### config.mk
export PLATFORM = asap7
export DESIGN_NAME = multicycle_main_fsm
export DESIGN_NICKNAME = d
export VERILOG_FILES = /design/src/rtl/multicycle_main_fsm.sv
export SDC_FILE = /design/constraint.sdc
export NUM_CORES = 1
export LEC_CHECK = 0
export BUFFER_PORTS_ARGS = -buffer_cell BUFx3_ASAP7_75t_R
export CORE_MARGIN = 1.2
export CORE_UTILIZATION = 40
export CORNER = BC
export CTS_BUF_LIST = BUFx16f_ASAP7_75t_R
export CTS_CLUSTER_SIZE = 24
export DETAILED_ROUTE_END_ITERATION = 10
export PLACE_DENSITY = 0.63
export SLEW_MARGIN = 20
export SYNTH_ARGS = -nofsm -noshare
export SYNTH_HDL_FRONTEND = slang
export SYNTH_SLANG_ARGS = --single-unit
### constraint.sdc
# times in ps, capacitances in fF
create_clock -name clk -period 180 [get_ports clk]
set_input_delay 27 -clock clk [delete_from_list [all_inputs] [get_ports clk]]
set_output_delay 27 -clock clk [all_outputs]
set_load 0.5 [all_outputs]
### src/rtl/multicycle_main_fsm.sv
// Main control FSM for the multicycle RV32I core: sequences each instruction through
// fetch/decode/execute/memory/writeback, with bus-timeout fault and retired-instruction count.
// Define MAIN_FSM_ILLEGAL_TRAP_EN to trap unknown opcodes into FAULT and expose illegal_op.
module multicycle_main_fsm #(
    parameter int unsigned TIMEOUT  = 16,
    parameter int unsigned TO_CNT_W = 5,
    parameter int unsigned CNT_W    = 32
) (
    input  logic             clk,
    input  logic             rst_n,
    input  logic [6:0]       op,
    input  logic             mem_ready,
    output logic             mem_req,
    output logic             PCUpdate,
    output logic             Branch,
    output logic             AdrSrc,
    output logic             MemWrite,
    output logic             IRWrite,
    output logic             RegWrite,
    output logic [1:0]       ResultSrc,
    output logic [1:0]       ALUSrcA,
    output logic [1:0]       ALUSrcB,
    output logic [1:0]       ALUOp,
    output logic [1:0]       ImmSrc,
    output logic             bus_fault,
`ifdef MAIN_FSM_ILLEGAL_TRAP_EN
    output logic             illegal_op,
`endif
    output logic [CNT_W-1:0] instret
);

    localparam logic [6:0] OP_LW  = 7'b0000011;
    localparam logic [6:0] OP_SW  = 7'b0100011;
    localparam logic [6:0] OP_R   = 7'b0110011;
    localparam logic [6:0] OP_I   = 7'b0010011;
    localparam logic [6:0] OP_JAL = 7'b1101111;
    localparam logic [6:0] OP_BEQ = 7'b1100011;

    typedef enum logic [3:0] {
        S_FETCH,
        S_DECODE,
        S_MEMADR,
        S_MEMREAD,
        S_MEMWRITE,
        S_MEMWB,
        S_EXECUTER,
        S_EXECUTEI,
        S_ALUWB,
        S_JAL,
        S_BEQ,
        S_FAULT
    } state_t;

    state_t              state_q;
    state_t              state_d;
    logic [TO_CNT_W-1:0] wait_q;
    logic [TO_CNT_W-1:0] wait_d;
    logic                wait_inc;
    logic                timeout_hit;
    logic                retire;
    logic                to_fault;
`ifdef MAIN_FSM_ILLEGAL_TRAP_EN
    logic                illegal_set;
`endif

    assign timeout_hit = (TIMEOUT != 0) && (wait_q == TO_CNT_W'(TIMEOUT - 1));

    // State, wait counter and sticky status registers.
    always_ff @(posedge clk) begin
        if (!rst_n) begin
            state_q   <= S_FETCH;
            wait_q    <= '0;
            instret   <= '0;
            bus_fault <= 1'b0;
`ifdef MAIN_FSM_ILLEGAL_TRAP_EN
            illegal_op <= 1'b0;
`endif
        end else begin
            state_q <= state_d;
            wait_q  <= wait_d;
            if (retire) begin
                instret <= instret + CNT_W'(1);
            end
            if (to_fault) begin
                bus_fault <= 1'b1;
            end
`ifdef MAIN_FSM_ILLEGAL_TRAP_EN
            if (illegal_set) begin
                illegal_op <= 1'b1;
            end
`endif
        end
    end

    // Next-state and Moore control decode; IRWrite/PCUpdate in FETCH are ready-qualified.
    always_comb begin
        state_d   = state_q;
        mem_req   = 1'b0;
        PCUpdate  = 1'b0;
        Branch    = 1'b0;
        AdrSrc    = 1'b0;
        MemWrite  = 1'b0;
        IRWrite   = 1'b0;
        RegWrite  = 1'b0;
        ResultSrc = 2'b00;
        ALUSrcA   = 2'b00;
        ALUSrcB   = 2'b00;
        ALUOp     = 2'b00;
        wait_inc  = 1'b0;
        retire    = 1'b0;
        to_fault  = 1'b0;
        wait_d    = '0;
`ifdef MAIN_FSM_ILLEGAL_TRAP_EN
        illegal_set = 1'b0;
`endif

        case (state_q)
            S_FETCH: begin
                mem_req   = 1'b1;
                ALUSrcB   = 2'b10;
                ResultSrc = 2'b10;
                IRWrite   = mem_ready;
                PCUpdate  = mem_ready;
                if (mem_ready) state_d = S_DECODE;
                else           wait_inc = 1'b1;
            end
            S_DECODE: begin
                ALUSrcA = 2'b01;
                ALUSrcB = 2'b01;
                case (op)
                    OP_LW, OP_SW: state_d = S_MEMADR;
                    OP_R:         state_d = S_EXECUTER;
                    OP_I:         state_d = S_EXECUTEI;
                    OP_JAL:       state_d = S_JAL;
                    OP_BEQ:       state_d = S_BEQ;
                    default: begin
`ifdef MAIN_FSM_ILLEGAL_TRAP_EN
                        state_d     = S_FAULT;
                        illegal_set = 1'b1;
`else
                        state_d     = S_FETCH;
`endif
                    end
                endcase
            end
            S_MEMADR: begin
                ALUSrcA = 2'b10;
                ALUSrcB = 2'b01;
                state_d = (op == OP_SW) ? S_MEMWRITE : S_MEMREAD;
            end
            S_MEMREAD: begin
                mem_req = 1'b1;
                AdrSrc  = 1'b1;
                if (mem_ready) state_d = S_MEMWB;
                else           wait_inc = 1'b1;
            end
            S_MEMWRITE: begin
                mem_req  = 1'b1;
                AdrSrc   = 1'b1;
                MemWrite = 1'b1;
                if (mem_ready) begin
                    state_d = S_FETCH;
                    retire  = 1'b1;
                end else begin
                    wait_inc = 1'b1;
                end
            end
            S_MEMWB: begin
                ResultSrc = 2'b01;
                RegWrite  = 1'b1;
                state_d   = S_FETCH;
                retire    = 1'b1;
            end
            S_EXECUTER: begin
                ALUSrcA = 2'b10;
                ALUOp   = 2'b10;
                state_d = S_ALUWB;
            end
            S_EXECUTEI: begin
                ALUSrcA = 2'b10;
                ALUSrcB = 2'b01;
                ALUOp   = 2'b10;
                state_d = S_ALUWB;
            end
            S_ALUWB: begin
                RegWrite = 1'b1;
                state_d  = S_FETCH;
                retire   = 1'b1;
            end
            S_JAL: begin
                ALUSrcA  = 2'b01;
                ALUSrcB  = 2'b10;
                PCUpdate = 1'b1;
                state_d  = S_ALUWB;
            end
            S_BEQ: begin
                ALUSrcA = 2'b10;
                ALUOp   = 2'b01;
                Branch  = 1'b1;
                state_d = S_FETCH;
                retire  = 1'b1;
            end
            S_FAULT: state_d = S_FAULT;
            default: state_d = S_FETCH;
        endcase

        // A stalled memory state either keeps counting or, at the limit, faults.
        if (wait_inc && timeout_hit) begin
            state_d  = S_FAULT;
            to_fault = 1'b1;
        end
        if (wait_inc && (state_d == state_q)) begin
            wait_d = wait_q + TO_CNT_W'(1);
        end
    end

    // Immediate format follows the opcode directly.
    always_comb begin
        case (op)
            OP_SW:   ImmSrc = 2'b01;
            OP_BEQ:  ImmSrc = 2'b10;
            OP_JAL:  ImmSrc = 2'b11;
            default: ImmSrc = 2'b00;
        endcase
    end

endmodule
=== Word level (Yosys, flattened, before mapping) ===
Cells that the tools add are included.

* $add $sub $neg: 2
* Eq/ne operators: 19
* Mux-type cells: 24
* Reduce and logical (&&, ||, !) cells: 15

{| class="wikitable"
|+ Operators by type and width
! kind !! number
|-
| $add A32 B1 Y32 const B || 1
|-
| $pmux W4 S7 || 1
|-
| $pmux W4 S5 || 1
|-
| $eq A4 B3 Y1 const B || 4
|-
| $eq A4 B4 Y1 const B || 4
|-
| $mux W4 || 4
|-
| $pmux W2 S2 || 4
|-
| $eq A7 B6 Y1 const B || 2
|-
| $eq A7 B7 Y1 const B || 2
|-
| $reduce_or A2 Y1 || 6
|-
| $reduce_or A3 Y1 || 4
|-
| $mux W1 || 10
|-
| $eq A4 B2 Y1 const B || 2
|-
| $eq A7 B2 Y1 const B || 1
|-
| $eq A7 B5 Y1 const B || 1
|-
| $pmux W2 S3 || 1
|-
| $add A5 B1 Y5 const B || 1
|-
| $eq A5 B4 Y1 const B || 1
|-
| $eq A4 B1 Y1 const B || 1
|-
| $eq A4 B4 Y1 || 1
|-
| $logic_not A4 Y1 || 1
|-
| $pmux W1 S2 || 2
|-
| $reduce_or A4 Y1 || 1
|-
| $mux W3 || 1
|-
| 2 further kinds || 3
|}

* Bits in registers: 42
* Input port bits: 10

=== Longest topological paths before layout ===
Gate-level depths: netlist of the first run.

* Word-level depth: 8
* Depth in mapped cells: 8

=== Least setup slack after synthesis of the first run ===
Ideal clock, no wire load.

* Path type: reg2reg
* Start point: register instret[2]
* End point: register instret[22]
* Library setup time: 15.1 ps
* Arrival time: 188.2 ps
* Data required time: 164.9 ps
* Path slack: -23.3 ps
* Cell stages (with the launch flop): 6
* Path buffers: 0
* Clock period less this slack: 203.3 ps
* Path through: DFFHQNx1 OR4x2 OR5x2 INVx4 AND5x2 OA21x2

* Cells in the longest elaborated chain, start to end: 1

{| class="wikitable"
|+ Ends and longest elaborated chain
! what !! RTL line !! text
|-
| start, declared || 29 || <nowiki>output logic [CNT_W-1:0] instret</nowiki>
|-
| start signal, assigned || 82 || <nowiki>instret <= instret + CNT_W'(1);</nowiki>
|-
| $add A32 B1 Y32 || 82 ||
|}

Every way passes these cells.
A chain may end at the register's enable or synchronous reset.

=== Final worst setup path of the first run ===
* Start point: register state_q[2]
* End point: register instret[17]

* Cells in the longest elaborated chain, start to end: 3

{| class="wikitable"
|+ Ends and longest elaborated chain
! what !! RTL line !! text
|-
| start, declared || 54 || <nowiki>state_t state_q;</nowiki>
|-
| start signal, assigned || 79 || <nowiki>state_q <= state_d;</nowiki>
|-
| $eq A4 B4 Y1 / $eq A4 B3 Y1 (equally long branches) || 117 || <nowiki>case (state_q)</nowiki>
|-
| $reduce_or A3 Y1 (no line) || -- ||
|-
| $pmux W1 S2 (*) || 117 ||
|}

Mark *: on every way between the ends. The rest lies on a longest branch, timed or not.

==> results of run 1 <==
cells by family (layout without fill, tap and decap cells):
| group | Yosys count | in the layout | synth area share (%) |
|---|---|---|---|
| DFF | 42 | 42 | 29.1 |
| xor gates and xnor gates | 4 | 4 | 1.53 |
| and+or+nand+nor | 160 | 160 | 36.9 |
| AOI/OAI and AO/OA | 69 | 69 | 23.3 |
| buffers and inverters | 68 | 198 | 9.19 |
per-layer routing:
| layer | part of all wire [%] | up-vias | track usage, % |
|---|---|---|---|
| M1 | - | 1475 | - |
| M2 | 43 | 2020 | 18.3 |
| M6 | 0 | 0 | 0 |
| M3 | 46 | 211 | 14.2 |
| M4 | 8.2 | 32 | 1.95 |
| M7 | 0 | - | 0 |
| M5 | 3.4 | 0 | 2.36 |
through the flow:
stage / hold WS, ps / worst slack (ps) / area [um2]
after global placement: 41.1 / -11.7 / 53.3
final: 23.8 / -17.2 / 58.9
after detailed placement: 41.1 / -13.0 / 53.3
after CTS: 22.7 / -16.7 / 57.1
after global routing: 23.2 / -21.1 / 58.9
after floorplan: 39.5 / -22.6 / 42.6
worst max-delay path, cell delays in order (launching register included):
cell      delay, ps
DFFHQNx2         50
BUFx6f           18
NAND2x2           9
NOR2x2           11
BUFx3            14
AOI21x1          19
BUFx6f           21
OA31x2           25
OA21x2           15
flip-flops by register name, summed over array words and instances (netlist names):
signal and count:
wait_q 5, state_q 4, bus_fault 1, instret 32
timing repair:
item / CTS / global route
setup endpoints to repair: 31 / 46
pin swaps: 28 / 21
setup buffers: 12 / 10
hold endpoints to repair: 0 / 0
gates resized for setup: 14 / 22
cloned: 1 / 1
cell usage in the layout, fill, tap and decap left out, types with 3 or more instances in the layout:
cell type,n
XNOR2x2,3
NAND2x1,7
AO21x1,12
INVx1,45
OAI21x1,3
INVx3,3
OR4x2,5
OR5x1,4
AND3x1,23
AND5x1,6
OR4x1,13
NOR3x1,4
NOR2x2,6
BUFx16f,5
AO31x2,10
AND2x2,14
OR3x1,19
AND2x4,3
OA211x2,5
AND4x1,14
OA31x2,12
NOR2x1,14
OA21x2,21
OR2x2,16
DFFHQNx1,40
BUFx6f,18
BUFx3,123
final timing paths:
path,from,endpoint,slack [ps],cells after the start
setup / recovery,state_q[2]$_SDFF_PN0_,instret[17]$_SDFFE_PN0P_,-17,8
hold / removal,rst_n,instret[8]$_SDFFE_PN0P_,24,2
setup reg to reg,state_q[2]$_SDFF_PN0_,instret[17]$_SDFFE_PN0P_,-17,8
hold reg to reg,wait_q[4]$_SDFF_PN0_,wait_q[4]$_SDFF_PN0_,43,2
layout make-up:
type	instances	area, um2	area share [%]
multi-input cells	233	27.0	45.9
repair buffers	141	13.4	22.7
flip-flops and latches	42	12.3	20.8
inverters	49	2.29	3.89
well taps	74	2.16	3.66
clock buffers	5	1.60	2.72
clock inverters	3	0.190	0.322
where the power goes:
group / switching, W / internal (W)
clock: 0.000151 / 0.000259
combinational: 0.0000283 / 0.0000367
sequential: 0.00000121 / 0.000356
total: 0.000180 / 0.000652
==> key figures, run 1 <==
Timing
  • Final min period: around 200 ps
  • Sum of negative setup slack: -360 ps
  • PnR worst setup slack: -17.2 ps
  • Fin. max-slew vios: 0
  • RSZ-0062 raised after global routing: true
  • Final setup violation count: 41
  • Relative slew slack: 82.5%
  • Worst-Margin Slew: around 56 ps
  • Tcrit/Tclk final: 110%
  • Skew final: around 3.1 ps
  • Fmax achieved: 5070 MHz
  • Fin. Hold Viols: 0

Global routing
  • Number of global-route vias before repair: ~3400
  • GRT overflow: 0
  • First-pass GRT wire length: approximately 1600 um
  • Global-route usage over all layers: under 10%
  • Largest net degree at the start of global routing: 28

Run status
  • Outcome: complete, but fails checks
  • Failing checks: setup timing

Route
  • Wire length on M2: approximately 440 um
  • Via count: ~3700
  • Residual DRC: 0
  • Final ANT Viol Nets: 0
  • WL M4: about 84 um
  • Total wire length: 1030 um
  • DR vias/cell: ~7
  • Iter 0 DRT Violations: 60
  • Wire length on M3: roughly 470 um
  • Drt wl/cell: about 1.9 um
  • Detailed-router iteration count before antenna repair: 2

Worst setup path
  • Peak fanout along the critical path: 13
  • CP Class: reg2reg
  • CP required: 202 ps
  • CP arrival: 220 ps
  • Startpoint Class: flip-flop
  • Crit. End Element: flip-flop

Clocking
  • H-tree depth: 2
  • CTS Buffer Depth: 2
  • Worst-Skew Late Latency: 33 ps
  • TritonCTS buffer count: 5
  • Cts-stage hold buffer count: 0
  • Clk root buf: BUFx16f
  • Clock sink count: 42
  • CTS tree: done
  • Clk slew on worst S/H paths: between 9 and 10 ps

Power and ir drop
  • Leak pwr: approximately 48 nW
  • Peak VDD IR: 5.64 mV
  • Total power: 0.000832 W
  • Pwr Density: about 14000 mW/mm2

Layout
  • Util after Layout: between 50% and 60%
  • # fillers: 557
  • Syn-to-layout area delta: 40.1%
  • Final Non-Filler Cells: about 550
  • # diodes: 0
  • Final Net Count: around 480
  • Share of cells above drive strength 1: between 50% and 60%

Logic synthesis
  • Sequential fraction of the synthesis area: between 20% and 30%
  • Syn Nets: ~350
  • Count leader, synth: INVx1
  • Avg Inst Size Synth: 0.123 um2
  • Yosys warns: 1
  • Largest area contributor in the netlist: DFFHQNx1
  • Mapped Cells: about 340
  • Mapped cell area: 42.0 um2
  • Synth top cells by count: 47 x INVx1, 42 x DFFHQNx1, 24 x AND3x1
  • Top-area cell type share of the netlist area: 29.1%
  • Post-synth cell types: 36
  • Ys async rst share: 0%
  • Synth top area cells: DFFHQNx1 29%, OA31x2 6.2%, AO31x2 5.5%
  • Top_reg_cell synth: DFFHQNx1
  • Yosys reg bits: 42

Floorplan
  • Row cnt: 37
  • Ports: 60
  • Starting Density: roughly two fifths
  • Die Wd: between 10 and 15 um
  • Die area: roughly 160 um2
  • Die height: between 10 and 15 um
  • Core region area: roughly 100 um2

Flow run
  • Max-Cap Viols: 0

Placed design
  • Routability cong.: between 0.5 and 0.6
  • Hpwl dp: 755 um
  • Placed Instances: approximately 520
  • I/O Buffers: 59

Worst hold path
  • Min-Delay Path Class: in2reg
No activity file was read; power rests on OpenSTA's default activity.
==> inputs of run 2 (changes only) <==
--- a/config.mk
+++ b/config.mk
@@ -7,12 +7,12 @@
 export LEC_CHECK = 0
 export BUFFER_PORTS_ARGS = -buffer_cell BUFx3_ASAP7_75t_R
 export CORE_MARGIN = 1.2
-export CORE_UTILIZATION = 40
+export CORE_UTILIZATION = 51
 export CORNER = BC
 export CTS_BUF_LIST = BUFx16f_ASAP7_75t_R
 export CTS_CLUSTER_SIZE = 24
 export DETAILED_ROUTE_END_ITERATION = 10
-export PLACE_DENSITY = 0.63
+export PLACE_DENSITY = 0.77
 export SLEW_MARGIN = 20
 export SYNTH_ARGS = -nofsm -noshare
 export SYNTH_HDL_FRONTEND = slang
==> run 2 against run 1 <==
  * Sequential share of layout area about the same
  * The run still ends with setup timing unresolved
  * Via count increased by 3.1%
  * Die area decreased by 18%
  * Utilization increased by 15 points
  * Sequential power about the same
  * Clock power decreased by 1%
  * Register-to-register slack improved by 2 ps
  * Sequential cell count unchanged
  * Critical endpoint is now mem_req
  * Worst setup slack improved by 1.7 ps
  * Non-clock buffer count increased by 3
==> key figures, run 2 (synthesis results as in run 1) <==
Layout
  • Top reg by flops: instret
  • Max FFs per register: 32
  • Most frequent cells in the layout: 126 x BUFx3, 46 x INVx1, 40 x DFFHQNx1
  • Syn-to-layout area delta: 40.0%
  • # fillers: 388
  • FF/Latch Area: around 12 um2
  • Area of the multi-input gates: between 20 and 30 um2
  • Commonest non-fill, non-tap cell in the layout: BUFx3
  • Final Net Count: between 400 and 500
  • # diodes: 0
  • Biggest registers after layout: instret x32, wait_q x5, state_q x4
  • Share of cells above drive strength 1: 56.1%

Worst setup path
  • Cell at the slowest stage of the critical path: DFFHQNx1
  • Slowest Stage Delay on Critical Path: 38 ps
  • Top delay family on crit path: simple AND/OR/NAND/NOR gates
  • Crit. End Element: primary output
  • Startpoint Class: flip-flop
  • CP required: around 150 ps
  • Peak fanout along the critical path: 7
  • Most used cell, CP: BUFx3
  • Critical-path cell list: BUFx3 -> AND2x4 -> AND2x2 -> OA21x2 -> OR2x2 -> BUFx3
  • CP arrival: roughly 170 ps
  • Critical path buffer and inverter count: 2
  • CP Class: reg2out

Clocking
  • Clk slew on worst S/H paths: just over 10 ps
  • Cts-stage hold buffer count: 0
  • Clock sink count: 42
  • CTS tree: done
  • TritonCTS buffer count: 5
  • Worst-Skew Late Latency: 33 ps
  • Clk root buf: BUFx16f
  • H-tree depth: 2
  • CTS Buffer Depth: 2

Placed design
  • Routability cong.: between 0.5 and 0.6
  • I/O Buffers: 59
  • Hpwl dp: between 700 and 800 um

Global routing
  • First-pass GRT wire length: 1600 um
  • Global-route usage over all layers: roughly 9%
  • Largest net degree at the start of global routing: 27
  • Number of global-route vias before repair: roughly 3500
  • GRT overflow: 0

Timing
  • Fin. Hold Viols: 0
  • PnR worst setup slack: -15.5 ps
  • Worst-Margin Slew: around 54 ps
  • Fin. max-slew vios: 0
  • Tcrit/Tclk final: 109%
  • Final min period: 195 ps
  • Final setup violation count: 40
  • Relative slew slack: between 80 and 90%
  • Worst hold margin: between 20 and 30 ps
  • Skew final: approximately 3.0 ps
  • Fmax achieved: approximately 5100 MHz
  • RSZ-0062 raised after global routing: true
  • Sum of negative setup slack: -355 ps

Power and ir drop
  • Total power: between 0.0008 and 0.0009 W
  • Pwr Density: roughly 14000 mW/mm2
  • Leak pwr: about 48 nW
  • Peak VDD IR: a little under 6 mV

Flow run
  • Max-Cap Viols: 0

Floorplan
  • Die area: about 130 um2
  • Die height: ~11 um
  • Core region area: between 80 and 90 um2
  • Ports: 60
  • Starting Density: between 50% and 60%
  • Die Wd: about 11 um
  • Row cnt: 33

Run status
  • Outcome: complete, but fails checks
  • Failing checks: setup timing

Route
  • Residual DRC: 0
  • Drt wl/cell: roughly 1.9 um
  • Via count: 3853
  • Iter 0 DRT Violations: 81
  • Total wire length: 1050 um
  • DR vias/cell: slightly above 7
  • Final ANT Viol Nets: 0
  • Detailed-router iteration count before antenna repair: 4

Worst hold path
  • Min-Delay Path Class: in2reg
## run 2: cell types whose count changed in the layout (fill, tap and decap cells not counted), sizes merged
cell and delta:
BUF +3
## run 2: per-stage QoR
step / setup WS, ps / cells / area, um2 / util (%)
floorplan: -22.6 / 343 / 42.6 / -
global placement: -11.2 / 507 / 53.0 / 66.0
detailed placement: -12.4 / 507 / 53.0 / 66.0
CTS: -15.8 / 524 / 56.3 / 70.0
global route: -19.3 / 542 / 58.9 / 73.3
finish: -15.5 / 542 / 58.9 / 73.3
## run 2: worst paths after layout
kind                    startpoint                        to  slack (ps)  cells past startpoint
min                          rst_n  instret[23]$_SDFFE_PN0P_          25                      2
max reg2reg  state_q[3]$_SDFF_PN0_  instret[31]$_SDFFE_PN0P_         -15                      7
min reg2reg   wait_q[4]$_SDFF_PN0_      wait_q[4]$_SDFF_PN0_          44                      2
max          state_q[0]$_SDFF_PN0_                   mem_req         -15                      6
## run 2: where the power goes
group	switching (W)	internal, W	leakage, nW
logic	0.0000275	0.0000360	39.4
registers	0.00000114	0.000356	7.02
clock network	0.000146	0.000257	1.71
total	0.000175	0.000650	48.2
## run 2: timing repair
item / 4_1_cts / 5_1_grt
gates cloned: 0 / 4
setup endpoints to repair: 32 / 38
pin swaps: 24 / 44
setup buffers: 9 / 14
endpoints found under the hold margin: 0 / 0
resized for setup: 11 / 25
## run 2: area by class of cell
cell class	instances	area share, %
inverters	49	3.81
clock inverters	3	0.272
well taps	66	3.27
flip-flops and latches	42	20.9
multi-input cells	233	45.9
clock buffers	5	2.72
repair buffers	144	23.1
## run 2: routing by layer
layer,wire length [um],track usage [%]
M2,391,20.6
M3,499,17.3
M4,131,3.08
M5,28,2.32
M6,0,0
M7,0,0
==> inputs of run 3 (changes only) <==
--- a/config.mk
+++ b/config.mk
@@ -7,12 +7,12 @@
 export LEC_CHECK = 0
 export BUFFER_PORTS_ARGS = -buffer_cell BUFx3_ASAP7_75t_R
 export CORE_MARGIN = 1.2
-export CORE_UTILIZATION = 51
+export CORE_UTILIZATION = 52
 export CORNER = BC
-export CTS_BUF_LIST = BUFx16f_ASAP7_75t_R
+export CTS_BUF_LIST = BUFx8_ASAP7_75t_R
 export CTS_CLUSTER_SIZE = 24
 export DETAILED_ROUTE_END_ITERATION = 10
-export PLACE_DENSITY = 0.77
+export PLACE_DENSITY = 0.78
 export SLEW_MARGIN = 20
 export SYNTH_ARGS = -nofsm -noshare
 export SYNTH_HDL_FRONTEND = slang
==> run 3 against run 2 <==
  * The flow still finishes with violations (setup timing)
  * Cell count decreased by 1.7%
  * Sequential power hardly changed
  * Die area down 1.5%
  * Non-clock buffer count down 7
  * Maximum frequency is 2.3% lower
  * First-iteration DRC count up 16%
  * Global-route usage rose by 0.35 points
  * Clock-buffer cell count is the same
  * Critical path type unchanged
  * Combinational power about the same
  * Total power is 18% lower
  * Clock skew decreased by 0.53 ps
==> key figures, run 3 (synthesis results as in run 1) <==
Route
  • Total wire length: about 1000 um
  • Final ANT Viol Nets: 0
  • Residual DRC: 0
  • Wire length on M3: approximately 500 um
  • Drt wl/cell: 1.92 um
  • DR vias/cell: just over 7
  • WL M4: approximately 140 um
  • Wire length on M2: between 300 and 400 um
  • Iter 0 DRT Violations: 94
  • Detailed-router iteration count before antenna repair: 4
  • Via count: 3764

Clocking
  • Clk slew on worst S/H paths: roughly 13 ps
  • Cts-stage hold buffer count: 0
  • H-tree depth: 2
  • CTS tree: done
  • CTS Buffer Depth: 2
  • Clk root buf: BUFx8
  • TritonCTS buffer count: 5
  • Worst-Skew Late Latency: 37 ps
  • Clock sink count: between 40 and 50

Timing
  • Skew final: ~2.4 ps
  • Worst-Margin Slew: ~47 ps
  • Fin. max-slew vios: 0
  • Tcrit/Tclk final: 111%
  • Final min period: between 200 and 250 ps
  • PnR worst setup slack: -20.0 ps
  • Relative slew slack: 85.3%
  • Fmax achieved: approximately 5000 MHz
  • Final setup violation count: 45
  • Fin. Hold Viols: 0
  • RSZ-0062 raised after global routing: true

Worst hold path
  • Min-Delay Path Class: in2reg

Layout
  • Top reg by flops: instret
  • Biggest registers after layout: instret x32, wait_q x5, state_q x4
  • Final Non-Filler Cells: between 500 and 600
  • Syn-to-layout area delta: 37.9%
  • # fillers: roughly 360
  • Area of the multi-input gates: around 27 um2
  • Most frequent cells in the layout: 115 x BUFx3, 47 x INVx1, 41 x DFFHQNx1
  • Final Net Count: approximately 480
  • Share of cells above drive strength 1: 54.6%
  • Max FFs per register: 32
  • FF/Latch Area: roughly 12 um2
  • # diodes: 0
  • Commonest non-fill, non-tap cell in the layout: BUFx3

Worst setup path
  • CP required: ~150 ps
  • Peak fanout along the critical path: 4
  • Startpoint Class: flip-flop
  • Crit. End Element: primary output
  • CP arrival: ~170 ps
  • CP Class: reg2out

Power and ir drop
  • Leak pwr: about 48 nW
  • Pwr Density: 11600 mW/mm2
  • Peak VDD IR: about 6.0 mV
  • Total power: approximately 0.00068 W

Floorplan
  • Die height: ~11 um
  • Ports: 60
  • Row cnt: 32
  • Core region area: between 70 and 80 um2
  • Starting Density: ~55%
  • Die Wd: 11.4 um
  • Die area: about 130 um2

Global routing
  • Global-route usage over all layers: a little under a tenth
  • First-pass GRT wire length: approximately 1600 um
  • Largest net degree at the start of global routing: 24
  • Number of global-route vias before repair: 3507
  • GRT overflow: 0

Flow run
  • Max-Cap Viols: 0

Run status
  • Failing checks: setup timing
  • Outcome: complete, but fails checks

Placed design
  • I/O Buffers: slightly below 60
  • Placed Instances: around 500
  • DP Worst Slack: -13.5 ps
  • Hpwl dp: roughly 720 um
  • Routability cong.: between 0.5 and 0.6
-- run 3: layer usage --
layer	track usage, %	part of all wire (%)	vias to the layer above
M7	0	0	-
M6	0	0	0
M5	1.64	2.2	0
M4	3.05	13	33
M3	18.8	48	279
M2	21.3	36	1985
M1	-	-	1467
-- run 3: stage by stage --
step	instance area [um2]	utilization [%]	hold WS [ps]	setup TNS, ps
2_1_floorplan	42.6	-	39.5	-207
3_3_place_gp	52.7	68.5	41.3	-131
3_5_place_dp	52.7	68.5	41.3	-172
4_1_cts	55.4	71.9	16.2	-209
5_1_grt	58.0	75.3	17.2	-623
6_report	58.0	75.3	15.7	-403
-- run 3: cell type report --
class                   instances  share of cell area, %
clock buffers                   5                   1.51
clock inverters                 3                  0.277
inverters                      49                   3.90
multi-input cells             233                   46.7
flip-flops and latches         42                   21.1
well taps                      64                   3.22
repair buffers                137                   23.2
-- run 3: final timing paths --
path                            slack, ps                   from  cells after the start                       end
worst max-delay path                  -20  state_q[2]$_SDFF_PN0_                      5                  PCUpdate
worst min-delay path                   16                  rst_n                      2   instret[5]$_SDFFE_PN0P_
worst max register to register        -13  state_q[2]$_SDFF_PN0_                      9  instret[12]$_SDFFE_PN0P_
worst min register to register         43   wait_q[4]$_SDFF_PN0_                      2      wait_q[4]$_SDFF_PN0_
-- run 3: critical path, cell delays in order (launching register included) --
cell and delay (ps):
DFFHQNx1 47, BUFx3 21, AND4x1 25, AND2x2 19
AO21x1 12, BUFx3 12
-- run 3: report_power, final --
part           leakage, nW   total, W  internal [W]  switching, W
registers             6.97   0.000355      0.000354    0.00000109
logic                 39.8  0.0000635     0.0000359     0.0000276
clock network        0.843   0.000257      0.000132      0.000126
-- run 3: repair_timing --
item,4_1_cts,5_1_grt
cloned,1,5
pin swaps,32,49
resized for setup,16,23
endpoints found under the setup margin,31,45
setup buffers,7,12
